`config.mk`:
```
export PLATFORM = ihp-sg13g2
export DESIGN_NAME = instr_sequencer
export DESIGN_NICKNAME = d
export VERILOG_FILES = /design/src/rtl/instr_sequencer.sv
export SDC_FILE = /design/constraint.sdc
export NUM_CORES = 1
export LEC_CHECK = 0
export BUFFER_PORTS_ARGS = -buffer_cell sg13g2_buf_4
export CORE_AREA = 18 18 81 84
export CTS_CLUSTER_SIZE = 4
export DETAILED_ROUTE_END_ITERATION = 12
export DIE_AREA = 0 0 99 102
export PLACE_DENSITY_LB_ADDON = 0.05
export SYNTH_ARGS = -nofsm -noshare
export SYNTH_HDL_FRONTEND = slang
export SYNTH_SLANG_ARGS = --single-unit
```
`constraint.sdc`:
```
create_clock -name clk -period 2.2 [get_ports clk]
set_input_delay 0.11 -clock clk [delete_from_list [all_inputs] [get_ports clk]]
set_output_delay 0.11 -clock clk [all_outputs]
set_load 0.1 [all_outputs]
```
`src/rtl/instr_sequencer.sv`:
```
// Fetch/load/execute sequencer feeding the Controle decoder: holds the
// instruction register, steps the program counter and paces execution.
module instr_sequencer #(
  parameter int unsigned ADDR_W  = 4,
  parameter int unsigned INSTR_W = 8,
  parameter logic [3:0]  HALT_OP = 4'b1111
) (
  input  logic               clk,
  input  logic               reset,
  input  logic               run,
  input  logic [INSTR_W-1:0] imem_rdata,
  input  logic               BranchZero,
  input  logic               BranchEQ,
  input  logic               MemRead,
  input  logic               MemWrite,
  input  logic               eq_flag,
  output logic [ADDR_W-1:0]  imem_addr,
  output logic               imem_rd_en,
  output logic [3:0]         opcode,
  output logic [ADDR_W-1:0]  operand,
  output logic               exec_en,
  output logic [ADDR_W-1:0]  pc,
  output logic               halted
);

  localparam int unsigned OP_W = 4;

  typedef enum logic [2:0] {
    S_FETCH = 3'd0,
    S_LOAD  = 3'd1,
    S_EXEC  = 3'd2,
    S_MEM   = 3'd3,
    S_HALT  = 3'd4
  } state_e;

  state_e              state_q, state_d;
  logic [ADDR_W-1:0]   pc_q, pc_d;
  logic [INSTR_W-1:0]  ir_q, ir_d;
  logic                halted_q, halted_d;

  logic [OP_W-1:0]     ir_opcode;
  logic [ADDR_W-1:0]   ir_operand;
  logic                is_halt;
  logic                take_branch;
  logic                mem_access;

  // Instruction fields and decoded control conditions
  assign ir_opcode   = ir_q[INSTR_W-1 -: OP_W];
  assign ir_operand  = ir_q[ADDR_W-1:0];
  assign is_halt     = (ir_opcode == HALT_OP);
  assign take_branch = BranchZero | (BranchEQ & eq_flag);
  assign mem_access  = MemRead | MemWrite;

  // State register; reset abandons any in-flight instruction
  always_ff @(posedge clk) begin
    if (reset) begin
      state_q <= S_FETCH;
    end else begin
      state_q <= state_d;
    end
  end

  // Next-state logic
  always_comb begin
    state_d = state_q;
    case (state_q)
      S_FETCH: begin
        if (run) begin
          state_d = S_LOAD;
        end
      end
      S_LOAD: begin
        state_d = S_EXEC;
      end
      S_EXEC: begin
        if (is_halt) begin
          state_d = S_HALT;
        end else if (mem_access) begin
          state_d = S_MEM;
        end else begin
          state_d = S_FETCH;
        end
      end
      S_MEM: begin
        state_d = S_FETCH;
      end
      S_HALT: begin
        state_d = S_HALT;
      end
      default: begin
        state_d = S_FETCH;
      end
    endcase
  end

  // State-decoded strobes: ROM read on a permitted fetch, one commit per instruction
  always_comb begin
    imem_rd_en = 1'b0;
    exec_en    = 1'b0;
    case (state_q)
      S_FETCH: imem_rd_en = run;
      S_EXEC:  exec_en    = 1'b1;
      default: begin
        imem_rd_en = 1'b0;
        exec_en    = 1'b0;
      end
    endcase
  end

  // Datapath next values: IR capture and increment on load, redirect or halt on execute
  always_comb begin
    pc_d     = pc_q;
    ir_d     = ir_q;
    halted_d = halted_q;
    if (state_q == S_LOAD) begin
      ir_d = imem_rdata;
      pc_d = pc_q + ADDR_W'(1);
    end else if (state_q == S_EXEC) begin
      if (is_halt) begin
        halted_d = 1'b1;
      end else if (take_branch) begin
        pc_d = ir_operand;
      end
    end
  end

  // Datapath registers
  always_ff @(posedge clk) begin
    if (reset) begin
      pc_q     <= '0;
      ir_q     <= '0;
      halted_q <= 1'b0;
    end else begin
      pc_q     <= pc_d;
      ir_q     <= ir_d;
      halted_q <= halted_d;
    end
  end

  // Output wiring
  assign imem_addr = pc_q;
  assign pc        = pc_q;
  assign opcode    = ir_opcode;
  assign operand   = ir_operand;
  assign halted    = halted_q;

  // Structural invariants of the sequencer
  a_exec_single : assert property (@(posedge clk) (!reset && exec_en) |=> !exec_en);
  a_halt_sticky : assert property (@(posedge clk) (!reset && halted) |=> halted);
  a_ir_stable   : assert property (@(posedge clk)
                    (!reset && state_q != S_LOAD) |=> $stable(ir_q));
  a_halt_quiet  : assert property (@(posedge clk)
                    (state_q == S_HALT) |-> (!imem_rd_en && !exec_en));

endmodule
```
=== After elaboration in Yosys (flattened, before gate mapping) ===
Cells that the tools add are included.

* Bits of input ports: 16
* Output and inout bits: 19
* Bits in registers: 16

* $add $sub $neg: 1
* Bitwise gates (word level): 4
* Reduce and logical (&&, ||, !) cells: 5
* Equality and inequality tests: 6
* Muxes and demuxes: 10

{| class="wikitable"
|+ Operators with widths
! cell !! count
|-
| $mux W4 || 4
|-
| $pmux W3 S4 || 1
|-
| $mux W3 || 2
|-
| $reduce_and A3 Y1 || 2
|-
| $add A4 B1 Y4 const B || 1
|-
| $eq A4 B4 Y1 const B || 1
|-
| $reduce_bool A2 Y1 || 2
|-
| $eq A3 B1 Y1 const B || 1
|-
| $eq A3 B2 Y1 const B || 1
|-
| $eq A3 B3 Y1 const B || 1
|-
| $logic_not A3 Y1 || 1
|-
| $mux W1 || 2
|-
| $mux W2 || 1
|-
| $ne A2 B1 Y1 const B || 1
|-
| $ne A2 B2 Y1 const B || 1
|-
| $or A1 B1 Y1 || 2
|-
| $and A1 B1 Y1 || 1
|-
| $not A1 Y1 || 1
|}

=== Logic depth before layout (Yosys ltp) ===
Gate-level depths: netlist of run 1.

* Depth in word-level cells: 6
* Depth in mapped cells: 5

=== Worst setup path before layout of run 1 ===
OpenSTA, ideal clock, no wires.

* Path type: flip-flop to flip-flop
* Start point: register state_q[0]
* End point: register halted_q, in the netlist halted
* Library setup time: 0.127 ns
* Clock period less this slack: 1.331 ns
* Buffers on the path: 0
* Data required time: 2.073 ns
* Arrival: 1.204 ns
* Setup slack: 0.869 ns
* Stages on the path, launching flop included: 5
* Cells stage by stage: dfrbpq_1 > nand2b_2 > nor2_1 > a21oi_1 > nor2_1

* Cells in the longest elaborated chain, start to end: 3

{| class="wikitable"
|+ Ends and longest elaborated chain
! what !! RTL line !! source
|-
| start, declared || 36 || <nowiki>state_e state_q, state_d;</nowiki>
|-
| start signal, assigned || 59 || <nowiki>state_q <= state_d;</nowiki>
|-
| $eq A3 B1 Y1 || 115 || <nowiki>if (state_q == S_LOAD) begin</nowiki>
|-
| $not A1 Y1 (no line) || -- ||
|-
| $reduce_and A3 Y1 (no line) (*) || -- ||
|-
| end signal, assigned || 136 || <nowiki>halted_q <= halted_d;</nowiki>
|-
| end, declared || 39 || <nowiki>logic halted_q, halted_d;</nowiki>
|}

Every way passes the cells marked *; elsewhere a longest branch is shown, timed or not.
A chain may end at the register's enable or synchronous reset.

=== Worst setup path after layout of run 1 ===
* Start point: register state_q[2]
* End point: register pc_q[2], in the netlist imem_addr[2]

* Cells in the longest elaborated chain, start to end: 3

{| class="wikitable"
|+ Ends and longest elaborated chain
! what !! RTL line !! source
|-
| $eq A3 B1 Y1 or $eq A3 B2 Y1 (tied branches) || 115, 118 ||
|-
| $ne A2 B1 Y1 (no line) or $reduce_bool A2 Y1 (tied branches) || -- ||
|-
| $reduce_and A3 Y1 (no line) || -- ||
|-
| end signal, assigned || 134 || <nowiki>pc_q <= pc_d;</nowiki>
|-
| end, declared || 37 || <nowiki>logic [ADDR_W-1:0] pc_q, pc_d;</nowiki>
|}

Several ways; a longest one is shown, not always the timed one.

==> flow_summary_export.csv, run 1 <==
group,metric,value,unit
status,status,"finished, final reports clean",
floorplan,start_util,36.7,%
clock_network,cts_setup_buffers,0,
timing,setup_viol,0,
clock_network,tritoncts,"done",
detailed_routing,routed_wl,3400,um
worst_setup_path,path_buf_inv,1,
detailed_routing,drc_errors,0,
clock_network,cts.sinks,16,
placed_design,pre_cts_ws,1020,ps
worst_setup_path,worst_path_most_repeated_cell,"a221oi_1",
floorplan,taps,0,
detailed_routing,drtIter0Drc,38,
detailed_routing,viasPerCell,5.51,
cells_and_area,multi_input_area,608,um^2
timing,slew_violations,0,
floorplan,rows,17,
worst_setup_path,path_class,"reg -> reg",
cells_and_area,fin_area,2100,um^2
yosys,yosys.cell_types.count,23,
timing,drv_fanout,0,
timing,final.period_utilization,55.1,%
worst_setup_path,crit_path_start_kind,"flip-flop",
cells_and_area,utilization,52.4,%
grt,grt_pass1_wl,5390,um
detailed_routing,wl_per_cell,23.6,um
detailed_routing,num_vias,793,
placed_design,dp_hpwl,2780,um
grt,grt_util_all_layers,5.24,%
yosys,syn_inst,92,
worst_setup_path,path_cells,"or2_1, nor2_1, buf_1, a221oi_1, a221oi_1",
worst_setup_path,required,2260,ps
timing,max_freq,0.826,GHz
detailed_routing,dr.pass1.iters,4,
yosys,ys.warnings.count,1,
timing,hold_ws,69.5,ps
timing,hold_viol,0,
flow_run,drv_cap,0,
worst_setup_path,cpMaxStageDelayCell,"dfrbpq_1",
grt,grt_pass1_vias,775,
grt,grt-ovfl-total,0,
clock_network,cts_hold_buf,0,
yosys,ys_seq_elements,16,
cells_and_area,antenna_cells,0,
placed_design,place_congestion,0.489,
worst_setup_path,crit_family,"simple AND/OR/NAND/NOR gates",
grt,antenna_found_initial,0,
cells_and_area,synthToLayoutAreaGrowth,42.9,%
timing,skew,5.57,ps
cells_and_area,nFillCells,244,
worst_setup_path,crit_path_end_kind,"flip-flop",
timing,rsz0062_at_grt,"no",
power_and_ir_drop,p_per_area,321,nW/um^2
worst_hold_path,min_from,"reset",
worst_setup_path,cp.arrival,1270,ps
floorplan,die-area,10100,um^2
cells_and_area,fin_nets,162,
clock_network,clk_path_buf_depth,2,
power_and_ir_drop,leakagePower,129,nW
yosys,syn_area_per_cell,16.0,um^2
timing,setup_tns,0,ps
cells_and_area,final_cell_mix,"buf_4 (34), nand2_1 (21), a21oi_1 (16), dfrbpq_1 (16), tiehi (16)",
worst_setup_path,critPathLaunch,"state_q[2]",
detailed_routing,detail-route-antenna-nets,0,
yosys,synthesis.area,1470,um^2
worst_setup_path,max_stage_delay,250,ps
cells_and_area,layout-drive-gt1-share,28.5,%
placed_design,placed_area,2060,um^2
power_and_ir_drop,ir_drop,0.00199,V
floorplan,die_w,99,um
floorplan,ios,35,
placed_design,io_buffer_count,34,
worst_hold_path,hold_class,"in -> reg",
worst_setup_path,cp_max_fo,8,
yosys,synth_seq_area_share,53.3,%
clock_network,cts_inserted_buffers,5,
cells_and_area,layout_commonest_cell,"buf_4",
clock_network,clk_pin_slew_worst_paths,50,ps
floorplan,fp.dieH,102,um
cells_and_area,regArea,784,um^2
timing,maxSlewHeadroom,90.4,%
clock_network,clock_latency,200,ps
clock_network,cts_resized,0,
clock_network,cts_root_buffer,"buf_2",
grt,grt_start_max_net_pins,9,
floorplan,core_region_area,4010,um^2
timing,setup_slack,989,ps
timing,worst-slew-pin-transition,242,ps
clock_network,h-tree-depth,2,
worst_setup_path,r2r-start,"state_q[2]",
timing,min_period,1210,ps
## state kept, by name (all words and copies together), names as in the netlist
name	count
halted	1
imem_addr	4
ir_q	8
state_q	3
## worst paths after layout
| path | to | slack, ps | cells after the start |
|---|---|---|---|
| max | imem_addr[2] | 990 | 5 |
| min | ir_q[3] | 70 | 2 |
| max reg2reg | imem_addr[2] | 990 | 5 |
| min reg2reg | halted | 300 | 2 |
## Yosys cell counts
| cell type | n | area share, % |
|---|---|---|
| tiehi | 1 | 0.49 |
| dfrbpq_1 | 16 | 53 |
| buf_1 | 5 | 2.5 |
| nor4_2 | 1 | 1.5 |
| nor2b_1 | 1 | 0.62 |
| nor4_1 | 1 | 0.74 |
| nor3_1 | 2 | 1.2 |
| nand2_1 | 21 | 10 |
| o21ai_1 | 4 | 2.5 |
| nand4_1 | 1 | 0.74 |
| a221oi_1 | 3 | 3.0 |
| a21oi_1 | 16 | 9.9 |
| and2_1 | 1 | 0.62 |
| xor2_1 | 1 | 0.99 |
| nand3_1 | 2 | 1.2 |
| mux2_1 | 2 | 2.5 |
| nand2b_2 | 1 | 0.99 |
| buf_2 | 1 | 0.62 |
| inv_1 | 5 | 1.8 |
| nor2_1 | 4 | 2.0 |
| or2_1 | 1 | 0.62 |
| or4_1 | 1 | 0.99 |
| and4_1 | 1 | 0.99 |
## stage by stage
step,power [mW],std cells
2_1_floorplan,0.523,107
3_3_place_gp,0.570,139
3_5_place_dp,0.571,139
4_1_cts,0.680,144
5_1_grt,0.705,144
6_report,0.676,144
## kinds of logic after synthesis
group | after synthesis | share of synthesized area (%)
AND/OR/NAND/NOR | 38 | 22.6
AO/OA/AOI/OAI | 23 | 15.3
flip-flops | 16 | 53.3
buffers and inverters | 11 | 4.93
multiplexers | 2 | 2.47
XOR/XNOR | 1 | 0.986
other | 1 | 0.493
## area by class of cell
cell class                      count  area share, %
Multi-Input combinational cell     64           28.9
Timing Repair Buffer               38           24.8
Tie cell                           16           5.52
Sequential cell                    16           37.3
Clock buffer                        5           2.16
Inverter                            5           1.29
## power by group
group | switching, mW | total, mW | internal (mW)
Clock | 0.0659 | 0.111 | 0.0449
Sequential | 0.0103 | 0.422 | 0.412
Combinational | 0.0988 | 0.143 | 0.0443
## per-layer routing
layer	vias up	wire length, um	GRT usage (%)
Metal3	28	1490	7.92
Metal1	415	-	-
Metal2	350	1790	13.4
Metal5	-	0	0
Metal4	0	111	0.141
Power figures use the tool's default switching activity.
==> run 2: changes to the inputs <==
==> constraint.sdc (replaced) <==
create_clock -name clk -period 1 [get_ports clk]
set_input_delay 0.05 -clock clk [delete_from_list [all_inputs] [get_ports clk]]
set_output_delay 0.05 -clock clk [all_outputs]
set_load 0.1 [all_outputs]
==> flow_summary_export.csv, run 2 (synthesis gave the netlist of run 1 again) <==
group,metric,value,unit
detailed_routing,viasPerCell,4.89,
grt,grt-ovfl-total,0,
power_and_ir_drop,p_per_area,680,nW/um^2
cells_and_area,multi_input_area,619,um^2
floorplan,ios,35,
timing,setup_tns,0,ps
timing,hold_ws,30.0,ps
worst_setup_path,cp_max_fo,3,
power_and_ir_drop,leakagePower,121,nW
timing,worst-slew-pin-transition,144,ps
cells_and_area,nFillCells,231,
detailed_routing,routed_wl,3270,um
worst_setup_path,r2r-start,"state_q[0]",
cells_and_area,regArea,798,um^2
clock_network,tritoncts,"done",
floorplan,start_util,36.7,%
detailed_routing,dr.pass1.iters,4,
grt,grt_pass1_wl,5140,um
cells_and_area,largest_register_ffs,8,
grt,antenna_found_initial,0,
placed_design,dp_cells,147,
cells_and_area,layout-drive-gt1-share,35.8,%
cells_and_area,utilization,57.4,%
worst_setup_path,path_class,"reg -> reg",
worst_setup_path,crit_path_start_kind,"flip-flop",
worst_hold_path,min_to,"ir_q[0]",
timing,min_period,955,ps
cells_and_area,top_register,"ir_q",
grt,grt_start_max_net_pins,9,
clock_network,cts_root_buffer,"buf_2",
flow_run,drv_cap,0,
cells_and_area,synthToLayoutAreaGrowth,56.5,%
worst_setup_path,critPathLaunch,"state_q[0]",
timing,drv_fanout,0,
worst_setup_path,reg2reg_slack,40,ps
detailed_routing,drtIter0Drc,57,
clock_network,h-tree-depth,2,
timing,skew,6.08,ps
placed_design,pre_cts_ws,10.8,ps
grt,grt_util_all_layers,4.86,%
floorplan,fp.dieH,102,um
worst_setup_path,rr_worst_depth,5,
cells_and_area,layout_commonest_cell,"buf_4",
floorplan,taps,0,
worst_setup_path,worstReg2RegEnd,"imem_addr[0]",
clock_network,cts_inserted_buffers,5,
cells_and_area,final_cells,159,
detailed_routing,wl_per_cell,20.6,um
clock_network,clock_latency,190,ps
floorplan,core_region_area,4010,um^2
detailed_routing,drc_errors,0,
timing,final.period_utilization,95.5,%
cells_and_area,final_cell_mix,"buf_4 (33), nand2_1 (21), a21oi_1 (16), tiehi (16), buf_1 (13)",
timing,setup_viol,0,
clock_network,cts.sinks,16,
placed_design,io_buffer_count,34,
worst_setup_path,crit_path_end_kind,"flip-flop",
worst_hold_path,hold_class,"in -> reg",
floorplan,die_w,99,um
grt,grt_pass1_vias,823,
timing,rsz0062_at_grt,"no",
timing,setup_slack,44.7,ps
detailed_routing,detail-route-antenna-nets,0,
worst_setup_path,required,1070,ps
floorplan,rows,17,
timing,maxSlewHeadroom,94.3,%
power_and_ir_drop,ir_drop,0.00725,V
clock_network,clk_path_buf_depth,2,
detailed_routing,num_vias,778,
cells_and_area,antenna_cells,0,
timing,hold_viol,0,
floorplan,die-area,10100,um^2
timing,slew_violations,0,
cells_and_area,fin_nets,174,
placed_design,dp_hpwl,2700,um
timing,max_freq,1.05,GHz
placed_design,place_congestion,0.511,
status,status,"finished, final reports clean",
worst_setup_path,cp.arrival,1020,ps
worst_hold_path,hold_depth,3,
worst_hold_path,min_from,"imem_rdata[0]",
clock_network,clk_pin_slew_worst_paths,50,ps
==> run 2: how the worst max path moves through the flow <==
stage | slack [ps] | end
6_report | 40 | imem_addr[0]
5_1_grt | 2 | imem_addr[0]
4_1_cts | 6 | imem_rd_en
3_5_place_dp | 10 | imem_addr[2]
3_3_place_gp | 60 | imem_addr[2]
2_1_floorplan | -80 | imem_addr[2]
==> run 2: critical path: stages (launching register included) <==
cell and delay [ps]:
dfrbpq_1 200, nand2b_2 120, nor4_2 170, buf_2 130, mux2_1 160, a21oi_1 70
==> run 2: layout make-up <==
type	count	area share (%)
Sequential cell	16	34.7
Timing Repair Buffer	50	29.2
Clock buffer	8	2.92
Tie cell	16	5.04
Inverter	5	1.26
Multi-Input combinational cell	64	26.9
==> run 2: power by group <==
| group | total (mW) | switching (mW) | internal [mW] |
|---|---|---|---|
| Combinational | 0.353 | 0.225 | 0.127 |
| Sequential | 0.930 | 0.0203 | 0.910 |
| Clock | 0.283 | 0.151 | 0.132 |
==> run 2: metal layers <==
metal / up-vias / GRT usage (%) / wire length (um)
Metal2: 322 / 11.6 / 1700
Metal3: 15 / 8.03 / 1490
Metal5: - / 0 / 0
Metal4: 0 / 0.188 / 79
Metal1: 441 / - / -
==> run 2: per-stage QoR <==
step | cell area (um^2) | total power, mW
final | 2300 | 1.57
after global routing | 2300 | 1.63
after CTS | 2220 | 1.55
after detailed placement | 2130 | 1.27
after global placement | 2130 | 1.27
after floorplan | 1590 | 1.15
==> run 2: what timing repair did <==
action | in CTS | in global routing
gates resized for setup | 1 | 9
hold endpoints to repair | 0 | 4
endpoints found under the setup margin | 2 | 11
pin swaps | 1 | 3
hold buffers | 0 | 2
setup buffers | 1 | 1
==> run 3: changes to the inputs <==
--- a/config.mk
+++ b/config.mk
@@ -6,11 +6,13 @@
 export NUM_CORES = 1
 export LEC_CHECK = 0
 export BUFFER_PORTS_ARGS = -buffer_cell sg13g2_buf_4
+export CAP_MARGIN = 20
 export CORE_AREA = 18 18 81 84
 export CTS_CLUSTER_SIZE = 4
 export DETAILED_ROUTE_END_ITERATION = 12
 export DIE_AREA = 0 0 99 102
 export PLACE_DENSITY_LB_ADDON = 0.05
+export SKIP_LAST_GASP = 1
 export SYNTH_ARGS = -nofsm -noshare
 export SYNTH_HDL_FRONTEND = slang
 export SYNTH_SLANG_ARGS = --single-unit
==> constraint.sdc (replaced) <==
create_clock -name clk -period 1 [get_ports clk]
set_input_delay 0.2 -clock clk [delete_from_list [all_inputs] [get_ports clk]]
set_output_delay 0.2 -clock clk [all_outputs]
set_load 0.1 [all_outputs]
==> flow_summary_export.csv, run 3 (synthesis gave the netlist of run 1 again) <==
group,metric,value,unit
status,status,"finished, final reports clean",
cells_and_area,fin_area,2290,um^2
power_and_ir_drop,leakagePower,122,nW
worst_setup_path,rr_worst_depth,5,
detailed_routing,drtIter0Drc,35,
clock_network,cts_hold_buf,0,
clock_network,clock_latency,180,ps
detailed_routing,viasPerCell,4.88,
grt,grt_util_all_layers,4.99,%
grt,top_usage_layer,"Metal2",
timing,maxSlewHeadroom,92.9,%
timing,min_period,991,ps
power_and_ir_drop,p_int,1.17,mW
power_and_ir_drop,ir_drop,0.00623,V
timing,setup_viol,0,
timing,drv_fanout,0,
cells_and_area,synthToLayoutAreaGrowth,55.7,%
worst_setup_path,r2r-start,"state_q[0]",
grt,grtUsagemetal4,0,%
floorplan,core_region_area,4010,um^2
worst_setup_path,max_stage_delay,200,ps
worst_setup_path,path_class,"reg -> out",
clock_network,cts.sinks,16,
floorplan,rows,17,
worst_hold_path,hold_depth,2,
clock_network,cts_root_buffer,"buf_2",
timing,final.period_utilization,99.1,%
cells_and_area,final_cell_mix,"buf_4 (32), nand2_1 (21), buf_1 (16), tiehi (16), a21oi_1 (15)",
grt,use_metal2,12.4,%
floorplan,die-area,10100,um^2
power_and_ir_drop,p_comb_share,22.2,%
detailed_routing,dr.pass1.iters,6,
worst_setup_path,critPathLaunch,"state_q[0]",
grt,grt_pass1_vias,850,
clock_network,h-tree-depth,2,
clock_network,tritoncts,"done",
grt,antenna_found_initial,0,
timing,max_freq,1.01,GHz
clock_network,clk_path_buf_depth,2,
cells_and_area,utilization,57.1,%
detailed_routing,wl_per_cell,20.3,um
placed_design,pre_cts_ws,12.3,ps
worst_setup_path,crit_path_end_kind,"primary output",
grt,grt_start_max_net_pins,9,
cells_and_area,fin_nets,175,
power_and_ir_drop,p_per_area,681,nW/um^2
floorplan,start_util,36.7,%
placed_design,placed_area,2110,um^2
floorplan,ios,35,
clock_network,cts_inserted_buffers,5,
cells_and_area,layout-drive-gt1-share,36.9,%
worst_hold_path,min_to,"imem_addr[0]",
worst_setup_path,crit_path_start_kind,"flip-flop",
timing,slew_violations,0,
detailed_routing,drc_errors,0,
detailed_routing,num_vias,780,
placed_design,place_congestion,0.496,
cells_and_area,top_register,"ir_q",
worst_hold_path,hold_class,"in -> reg",
grt,grtUsagemetal3,7.99,%
power_and_ir_drop,total_power,1.56,mW
worst_setup_path,cpMaxStageDelayCell,"dfrbpq_2",
flow_run,drv_cap,0,
cells_and_area,layout_commonest_cell,"buf_4",
worst_hold_path,min_from,"reset",
worst_setup_path,path_cells,"nand2b_2, buf_8, nor2_2, buf_8",
power_and_ir_drop,clockPowerShare,18.0,%
floorplan,die_w,99,um
cells_and_area,largest_register_ffs,8,
timing,hold_ws,164,ps
power_and_ir_drop,switchingPower,0.394,mW
grt,grt-ovfl-total,0,
clock_network,clk_pin_slew_worst_paths,60,ps
timing,rsz0062_at_grt,"yes",
worst_setup_path,cp.arrival,790,ps
floorplan,fp.dieH,102,um
grt,grt_pass1_wl,5340,um
floorplan,taps,0,
worst_setup_path,worstReg2RegEnd,"imem_addr[0]",
detailed_routing,detail-route-antenna-nets,0,
cells_and_area,antenna_cells,0,
timing,skew,4.67,ps
worst_setup_path,worst_path_most_repeated_cell,"buf_8",
worst_setup_path,cp_max_fo,3,
power_and_ir_drop,switching_share,25.3,%
placed_design,io_buffer_count,34,
timing,hold_viol,0,
power_and_ir_drop,p_seq_share,59.8,%
timing,worst-slew-pin-transition,178,ps
worst_setup_path,required,800,ps
detailed_routing,routed_wl,3240,um
timing,setup_slack,8.71,ps
placed_design,dp_hpwl,2560,um
worst_setup_path,reg2reg_slack,20,ps
[run 3: cell types whose count changed in the layout (fill, tap and decap cells not counted), sizes merged]
cell | before | now
dlygate4sd3 | 2 | 0
buf | 56 | 59
[run 3: cell type report]
type	instances	area, um^2
multi-input cells	64	622
clock buffers	8	67.1
inverters	5	29.0
fillers	225	1720
flip-flops and latches	16	800
repair buffers	51	657
tie cells	16	116
[run 3: timing repair]
action | 4_1_cts | 5_1_grt
pin swaps | 2 | 4
setup endpoints to repair | 3 | 13
gates resized for setup | 7 | 4
setup buffers | 4 | 4
cloned | 0 | 0
[run 3: worst max-delay path by stage]
stage / to / slack, ps / depth (start not counted)
after floorplan: imem_addr[2] / -80 / 4
after global placement: imem_addr[2] / 30 / 5
after detailed placement: imem_addr[2] / 10 / 4
after CTS: imem_rd_en / -0.6 / 4
after global routing: imem_rd_en / -90 / 4
final: exec_en / 9 / 4
[run 3: per-stage QoR]
stage,TNS (ps),cells
2_1_floorplan,-127,107
3_3_place_gp,0,144
3_5_place_dp,0,144
4_1_cts,-0.604,156
5_1_grt,-400,160
6_report,0,160
[run 3: power by group through the flow]
stage                     registers (mW)  logic (mW)  clock network (mW)
after floorplan                     1.03       0.126                   0
after global placement             0.944       0.319                   0
after detailed placement           0.945       0.320                   0
after CTS                          0.932       0.337               0.294
after global routing               0.934       0.369               0.328
final                              0.933       0.346               0.281
[run 3: routing by layer]
metal,wire length (um),share of wire (%)
Metal5,0,0
Metal2,1770,55
Metal4,44,1.4
Metal3,1430,44
[run 3: worst max-delay path, delay by kind of cell (launching register included)]
kind,cells,cell delay (ps)
AND/OR/NAND/NOR,2,200
buffers and inverters,2,210
flip-flops,1,200
